**src/rtl/psu_sw_press_meter.sv**
```systemverilog
// psu_sw_press_meter: measures how long the front-panel power switch is held, in ms.
// Debounces press and release, reports the held time once per accepted press and
// classifies it as short or long. Flags an ongoing hold once it reaches LONG_MS.
// Optional feature macro: PSU_SW_GLITCH_LOG_EN enables the rejected-press counter
// on oGlitchCnt. Without it the output is tied to 0.
module psu_sw_press_meter #(
  parameter int unsigned CLKS_PER_MS = 2000,
  parameter int unsigned DEBOUNCE_MS = 20,
  parameter int unsigned LONG_MS     = 4000,
  parameter int unsigned CNT_W       = 16
) (
  input  logic             iClk,
  input  logic             iRst,
  input  logic             iSw_n,
  output logic             oPressed,
  output logic             oLongHold,
  output logic             oValid,
  output logic [CNT_W-1:0] oMs,
  output logic             oShort,
  output logic             oLong,
  output logic [7:0]       oGlitchCnt
);

  localparam int unsigned DEB_CLKS = DEBOUNCE_MS * CLKS_PER_MS;
  localparam int unsigned PRE_W    = (CLKS_PER_MS > 1) ? $clog2(CLKS_PER_MS) : 1;
  localparam int unsigned DEB_W    = (DEB_CLKS > 0) ? $clog2(DEB_CLKS + 1) : 1;

  localparam logic [PRE_W-1:0] PRE_LAST = PRE_W'(CLKS_PER_MS - 1);
  localparam logic [DEB_W-1:0] DEB_LAST = DEB_W'(DEB_CLKS);
  // One extra bit so the threshold compares correctly against a saturated count.
  localparam logic [CNT_W:0]   LONG_VAL = (CNT_W + 1)'(LONG_MS);

  typedef enum logic [2:0] {
    StIdle,
    StDebPress,
    StHeld,
    StDebRel,
    StReport
  } state_e;

  state_e             state_q;
  logic               sw_meta_q;
  logic               sw_n_q;
  logic [PRE_W-1:0]   pre_q;
  logic [PRE_W-1:0]   pre_next;
  logic [CNT_W-1:0]   ms_q;
  logic [CNT_W-1:0]   ms_next;
  logic [CNT_W-1:0]   snap_q;
  logic [DEB_W-1:0]   deb_q;
  logic               ms_tick;

  // Two-flop synchronizer for the asynchronous switch pin; idles released (high).
  always_ff @(posedge iClk) begin
    if (iRst) begin
      sw_meta_q <= 1'b1;
      sw_n_q    <= 1'b1;
    end else begin
      sw_meta_q <= iSw_n;
      sw_n_q    <= sw_meta_q;
    end
  end

  // Next values of the prescaler and the saturating millisecond counter.
  always_comb begin
    ms_tick  = (pre_q == PRE_LAST);
    pre_next = ms_tick ? '0 : pre_q + PRE_W'(1);
    ms_next  = ms_q;
    if (ms_tick && (ms_q != {CNT_W{1'b1}})) begin
      ms_next = ms_q + CNT_W'(1);
    end
  end

  // Press/release FSM with counters and registered outputs.
  always_ff @(posedge iClk) begin
    if (iRst) begin
      state_q   <= StIdle;
      pre_q     <= '0;
      ms_q      <= '0;
      deb_q     <= '0;
      snap_q    <= '0;
      oPressed  <= 1'b0;
      oLongHold <= 1'b0;
      oValid    <= 1'b0;
      oMs       <= '0;
      oShort    <= 1'b0;
      oLong     <= 1'b0;
    end else begin
      oValid <= 1'b0;
      unique case (state_q)
        StIdle: begin
          pre_q <= '0;
          ms_q  <= '0;
          deb_q <= '0;
          if (!sw_n_q) begin
            state_q <= StDebPress;
          end
        end

        StDebPress: begin
          pre_q <= pre_next;
          ms_q  <= ms_next;
          if (deb_q == DEB_LAST) begin
            state_q  <= StHeld;
            deb_q    <= '0;
            oPressed <= 1'b1;
          end else if (sw_n_q) begin
            // Too short to be a press: drop it and restart from zero.
            state_q <= StIdle;
            pre_q   <= '0;
            ms_q    <= '0;
            deb_q   <= '0;
          end else begin
            deb_q <= deb_q + DEB_W'(1);
          end
        end

        StHeld: begin
          pre_q <= pre_next;
          ms_q  <= ms_next;
          if ({1'b0, ms_q} >= LONG_VAL) begin
            oLongHold <= 1'b1;
          end
          if (sw_n_q) begin
            // Snapshot includes this cycle so the count ends on DEB_REL entry.
            state_q <= StDebRel;
            snap_q  <= ms_next;
            deb_q   <= '0;
          end
        end

        StDebRel: begin
          pre_q <= pre_next;
          ms_q  <= ms_next;
          if (deb_q == DEB_LAST) begin
            state_q   <= StReport;
            oValid    <= 1'b1;
            oMs       <= snap_q;
            oShort    <= ({1'b0, snap_q} <  LONG_VAL);
            oLong     <= ({1'b0, snap_q} >= LONG_VAL);
            oPressed  <= 1'b0;
            oLongHold <= 1'b0;
          end else if (!sw_n_q) begin
            // Release bounce: the hold continues, snapshot is retaken later.
            state_q <= StHeld;
            deb_q   <= '0;
          end else begin
            deb_q <= deb_q + DEB_W'(1);
          end
        end

        StReport: begin
          state_q <= StIdle;
          pre_q   <= '0;
          ms_q    <= '0;
          deb_q   <= '0;
        end

        default: begin
          state_q <= StIdle;
        end
      endcase
    end
  end

`ifdef PSU_SW_GLITCH_LOG_EN
  logic glitch_evt;

  // Same condition as the DEB_PRESS -> IDLE transition above.
  assign glitch_evt = (state_q == StDebPress) && (deb_q != DEB_LAST) && sw_n_q;

  // Saturating count of rejected presses, cleared only by reset.
  always_ff @(posedge iClk) begin
    if (iRst) begin
      oGlitchCnt <= 8'd0;
    end else if (glitch_evt && (oGlitchCnt != 8'hFF)) begin
      oGlitchCnt <= oGlitchCnt + 8'd1;
    end
  end
`else
  assign oGlitchCnt = 8'd0;
`endif

endmodule

```
**config.mk**
```make
export PLATFORM = ihp-sg13g2
export DESIGN_NAME = psu_sw_press_meter
export DESIGN_NICKNAME = d
export VERILOG_FILES = /design/src/rtl/psu_sw_press_meter.sv
export SDC_FILE = /design/constraint.sdc
export NUM_CORES = 1
export LEC_CHECK = 0
export BUFFER_PORTS_ARGS = -buffer_cell sg13g2_buf_4
export CORE_MARGIN = 35
export CORE_UTILIZATION = 35
export DETAILED_ROUTE_END_ITERATION = 8
export PLACE_DENSITY = 0.58
export SLEW_MARGIN = 20
export SYNTH_ARGS = -nofsm -noshare
export SYNTH_HDL_FRONTEND = slang
export SYNTH_SLANG_ARGS = --single-unit
```
**constraint.sdc**
```tcl
create_clock -name iClk -period 1.8 [get_ports iClk]
set_input_delay 0.36 -clock iClk [delete_from_list [all_inputs] [get_ports iClk]]
set_output_delay 0.36 -clock iClk [all_outputs]
set_load 0.01 [all_outputs]
```
==> results of run 1 <==
[registers in the layout, indices dropped and copies added, names as in the netlist]
register,flops
oValid,1
oLongHold,1
oMs,16
deb_q,16
oShort,1
state_q,3
sw_n_q,1
ms_q,16
snap_q,16
oLong,1
oPressed,1
sw_meta_q,1
pre_q,11
[metal layers]
layer	global-route usage	part of all wire
Metal5	0	0
Metal4	0	0.012
Metal3	0.06114	0.45
Metal2	0.08974	0.54
[path summary, 6_finish.rpt]
check                           slack (ns)  startpoint        end
worst max register to register        0.21  state_q[1]  deb_q[11]
worst min-delay path                  0.23       iSw_n  sw_meta_q
worst min register to register        0.29      oMs[8]     oMs[8]
worst max-delay path                  0.21  state_q[1]  deb_q[11]
[area by class of cell]
| cell class | instances | area, sq um | share of cell area |
|---|---|---|---|
| flip-flops and latches | 85 | 4164 | 0.4256 |
| multi-input cells | 349 | 3460 | 0.3536 |
| clock buffers | 17 | 749.3 | 0.07658 |
| tie cells | 93 | 675.0 | 0.06898 |
| repair buffers | 54 | 584.2 | 0.05971 |
| inverters | 17 | 92.53 | 0.009457 |
| clock inverters | 11 | 59.88 | 0.006119 |
[cell usage after synthesis, drive strengths merged (7+ instances only)]
master / number / area share
a21oi: 58 / 0.065
or2: 9 / 0.0099
nor2: 30 / 0.026
nand4: 22 / 0.029
xor2: 15 / 0.026
nand2b: 10 / 0.011
dfrbpq: 85 / 0.51
and2: 16 / 0.018
o21ai: 43 / 0.047
xnor2: 20 / 0.035
buf: 47 / 0.059
nand3: 11 / 0.012
nor3: 13 / 0.016
a21o: 7 / 0.011
nor4: 9 / 0.015
nand2: 51 / 0.046
nor2b: 10 / 0.011
and3: 7 / 0.011
inv: 17 / 0.011
[metrics by stage]
stage               hold WS (ns)  instance area (sq um)  total power, mW  worst slack [ns]
finish                    0.2317                   9785            4.566            0.2095
global route              0.1904                   9785            4.688          0.005193
CTS                       0.2041                   9785            4.607            0.1483
global placement          0.2692                   8976            2.627            0.2307
floorplan                 0.2665                   8878            2.623            0.4327
detailed placement        0.2723                   8976            2.627            0.1935
[logic make-up after synthesis]
family / count (synthesis)
AND/OR/NAND/NOR: 198
AO/OA/AOI/OAI: 113
flip-flops: 85
multiplexers: 3
buffers and inverters: 64
XOR/XNOR: 35
other: 2
[power by group through the flow]
| stage | combinational, mW | sequential (mW) | clock [mW] |
|---|---|---|---|
| 2_1_floorplan | 0.0438 | 2.58 | 0 |
| 3_3_place_gp | 0.0459 | 2.58 | 0 |
| 3_5_place_dp | 0.0462 | 2.58 | 0 |
| 4_1_cts | 0.0464 | 2.56 | 2.00 |
| 5_1_grt | 0.0598 | 2.56 | 2.07 |
| 6_report | 0.0509 | 2.56 | 1.96 |
[worst max-delay path, cell delays in order (launching register included)]
cell,delay (ns)
dfrbpq_1,0.25
o21ai_1,0.27
o21ai_1,0.17
nor3_1,0.21
buf_1,0.21
nand4_1,0.16
xor2_1,0.12
nor2b_1,0.07
==> out/qor.yml, run 1 <==
run_status:
  status: "finished, violations left"
  violations: "max-fanout violations"
synthesis:
  synth_compound_area_frac: 0.1307
  synth_warnings: 1
  ys_ff_latch: 85
  synth-simple-area-share: 0.2219
  ys.flop_type: "dfrbpq_1"
  syn_area_sq_um: 8217
  synth-xor-area-share: 0.06182
  synth_comb_area_leader: "simple AND/OR/NAND/NOR gates"
  synth_mux_area_frac: 0.006624
  avgSynthCellArea_sq_um: 16.43
  synthDistinctLibCells: 37
  syn_inst: 500
  ys_seq_area_frac: 0.5067
finish:
  antennaDiodeCount: 0
  finalNonFillerCells: 626
  filler_cell_count: 1375
  layout-drive-gt1-share: 0.09105
  most-common-layout-cells: "dfrbpq_1, tiehi, a21oi_1"
  nNetsFinal: 620
  area_growth_pct: 19.08
  fin_util: 0.4335
detailed_routing:
  wl_per_cell_um: 21.62
  drtPass1Iterations: 4
  dr_total_vias: 3519
  wl_metal4_um: 167
  wl_metal3_mm: 6.025
  route.antenna.remaining_nets: 0
  drtIter0Drc: 112
  drt-metal2-wl_mm: 7.344
  routed_via_density: 5.621
  drc: 0
  wl_mm: 13.54
cts:
  numCtsBuffers: 17
  clock_latency_ns: 0.31
  clkSinkCount: 85
  cts_tree: "built"
  hold_buffers: 0
  htreeDepth: 4
  cts_resized: 0
  postCtsSetupBuffers: 0
  cts_root_buf: "buf_8"
  cts_max_path_buffers: 2
  path_clk_slew_ns: 0.03
sta:
  worst_pin_slew_ns: 0.3530
  rsz0062_at_grt: "no"
  skew_ns: 0.01779
  fmax_ghz: 0.6287
  timing.final.crit_share: 0.8836
  drv_slew: 0
  fin_crit_ns: 1.591
  slew_headroom: 0.8592
  tns_ns: 0
  finalSetupViolations: 0
  final-hold-violation-count: 0
  drv_fanout: 1
grt:
  overflow: 0
  grt_max_degree: 17
  grt_pass1_vias: 3627
  track_usage: 0.03701
  antenna_found_initial: 0
  grt_pass1_wl_mm: 22.00
worst_setup_path:
  crit_arrival_ns: 1.76
  crit_fanout: 8
  reg2reg_depth: 7
  critPathLaunchType: "register"
  critical_path_class: "register to register"
  crit_path_end_kind: "register"
  worst_ep_required_time_ns: 1.97
pwr:
  vdd_ir_drop_max_mv: 13.02
  p_clk_frac: 0.429
  internal_power_mw: 3.913
  p_sw_frac: 0.1429
  p_switching_mw: 0.6525
  p_seq_frac: 0.560
  power_frac_comb: 0.011
  powerDensity_nw_per_um2: 466.6
  power.leakage_nw: 846.4
place:
  gp_congestion: 0.5004
  placed_cells: 598
  io_buffer_count: 23
  hpwl_mm: 10.52
worst_hold_path:
  hp-class: "primary input to register"
  hold_depth: 2
floorplan:
  coreArea_sq_um: 22570
  taps: 0
  dieArea_sq_um: 49830
  row_count: 39
  start_util: 0.3640
  die_h_um: 223.2
  io_pins: 32
  die_w_um: 223.2
run:
  drv_cap: 0
(Power assumes the default switching activity.)
==> run 2, diff against run 1 <==
==> constraint.sdc (replaced) <==
create_clock -name iClk -period 1.8 [get_ports iClk]
set_input_delay 0.09 -clock iClk [delete_from_list [all_inputs] [get_ports iClk]]
set_output_delay 0.09 -clock iClk [all_outputs]
set_load 0.01 [all_outputs]
==> run 2 against run 1 <==
Global-route usage barely moved; the flow still finishes with violations (max-fanout violations); critical path type unchanged; power rose by 0.23%; die area did not move; critical endpoint is now ms_q[4]; non-clock buffer count rose by 3; fmax fell by 0.63%; flip-flop and latch count did not move; first-iteration DRC count rose by 88%; wire length fell by 0.26%; combinational power rose by 3%; sequential power barely moved; final cell count rose by 0.48%.
==> out/qor.yml, run 2 (synthesized netlist as in run 1, its figures left out) <==
run_status:
  status: "finished, violations left"
  violations: "max-fanout violations"
place:
  io_buffer_count: 23
  dpl-instance-area_sq_um: 8972
  placed_cells: 600
  gp_congestion: 0.4995
  hpwl_mm: 10.36
  place_ws_ns: 0.2205
cts:
  htreeDepth: 4
  clkSinkCount: 85
  cts_max_path_buffers: 2
  clock_latency_ns: 0.30
  path_clk_slew_ns: 0.03
  cts_tree: "built"
  numCtsBuffers: 17
  postCtsSetupBuffers: 0
  cts_root_buf: "buf_8"
worst_hold_path:
  hp-class: "primary input to register"
  hold_depth: 3
  worstHoldStart: "iRst"
  min_to: "state_q[1]"
worst_setup_path:
  critical_path_buf_inv_count: 2
  reg2reg_from: "deb_q[6]"
  cp_cell_sequence: "and4_1 > and2_1 > nand4_1 > buf_1 > a21oi_2 > buf_1 > a21oi_1 > o21ai_1"
  worst_ep_required_time_ns: 1.96
  crit_fanout: 8
  crit_family: "simple AND/OR/NAND/NOR gates"
  crit_arrival_ns: 1.76
  r2r_setup_slack_ns: 0.20
  critical_path_class: "register to register"
  crit_path_frequent_cell: "buf_1"
  slowest_delay_ns: 0.25
  reg2reg_depth: 8
  critPathLaunchType: "register"
  crit_slowest_cell: "dfrbpq_1"
  crit_path_end_kind: "register"
  reg2reg_to: "ms_q[4]"
sta:
  timing.final.crit_share: 0.8893
  final-hold-violation-count: 0
  fmax_ghz: 0.6247
  drv_slew: 0
  fin_crit_ns: 1.601
  worst_pin_slew_ns: 0.3460
  layout_setup_ws_ns: 0.1993
  rsz0062_at_grt: "no"
  tns_ns: 0
  skew_ns: 0.007029
  slew_headroom: 0.8620
  hold_ws_ns: 0.02467
  finalSetupViolations: 0
  drv_fanout: 1
pwr:
  power.leakage_nw: 845.8
  internal_power_mw: 3.914
  powerDensity_nw_per_um2: 467.1
  p_clk_frac: 0.430
  vdd_ir_drop_max_mv: 4.454
  total_power_mw: 4.576
  p_seq_frac: 0.559
  p_sw_frac: 0.1445
  p_switching_mw: 0.6615
  power_frac_comb: 0.011
detailed_routing:
  dr_total_vias: 3511
  wl_per_cell_um: 21.47
  wl_mm: 13.50
  routed_via_density: 5.582
  drtIter0Drc: 211
  route.antenna.remaining_nets: 0
  drc: 0
  drtPass1Iterations: 4
floorplan:
  row_count: 39
  die_h_um: 223.2
  die_w_um: 223.2
  coreArea_sq_um: 22570
  io_pins: 32
  start_util: 0.3640
  taps: 0
  dieArea_sq_um: 49830
grt:
  track_usage: 0.03709
  grt_max_degree: 17
  antenna_found_initial: 0
  grt_pass1_wl_mm: 21.90
  overflow: 0
  grt_pass1_vias: 3622
run:
  drv_cap: 0
finish:
  antennaDiodeCount: 0
  layout-drive-gt1-share: 0.08744
  nNetsFinal: 623
  finalNonFillerCells: 629
  design_area_sq_um: 9798
  fin_util: 0.4340
  area_growth_pct: 19.23
  most-common-layout-cells: "dfrbpq_1, tiehi, a21oi_1"
## run 2: changes by cell type in the layout (fill, tap and decap cells not counted)
cell,delta
buf_8,-1
dlygate4sd3_1,+1
buf_2,-1
buf_1,+4
## run 2: worst min-delay path, stage by stage
cell and delay [ns]:
buf_4 0.09, nor2_1 0.05, nor2b_1 0.07
## run 2: area by class of cell
class,count,area [sq um]
fillers,1371,12780
flip-flops and latches,85,4164
multi-input cells,349,3460
clock buffers,17,749.3
tie cells,93,675.0
repair buffers,57,596.9
inverters,17,92.53
clock inverters,11,59.88
## run 2: power by group through the flow
stage          Combinational, mW  Clock [mW]  Sequential, mW
2_1_floorplan             0.0438           0            2.58
3_3_place_gp              0.0460           0            2.58
3_5_place_dp              0.0466           0            2.58
4_1_cts                   0.0481        2.01            2.56
5_1_grt                   0.0606        2.08            2.56
6_report                  0.0522        1.97            2.56
## run 2: worst max path at each step
stage	to	cells past startpoint	start
floorplan	ms_q[11]	7	pre_q[0]
global placement	ms_q[4]	8	deb_q[6]
detailed placement	pre_q[4]	8	deb_q[6]
CTS	ms_q[4]	8	deb_q[6]
global route	pre_q[4]	8	deb_q[6]
finish	ms_q[4]	8	deb_q[6]
## run 2: what timing repair did
item                                   in CTS  in global routing
endpoints found under the hold margin       1                  0
resized for setup                           0                  0
hold buffers                                1                  0
## run 2: per-layer routing
layer | vias up | part of all wire | GRT usage | wire length (um)
Metal2 | 1562 | 0.55 | 0.08897 | 7402
Metal5 | - | 0.00052 | 0 | 7
Metal4 | 2 | 0.0065 | 0 | 88
Metal1 | 1922 | - | - | -
Metal3 | 25 | 0.44 | 0.06201 | 6003
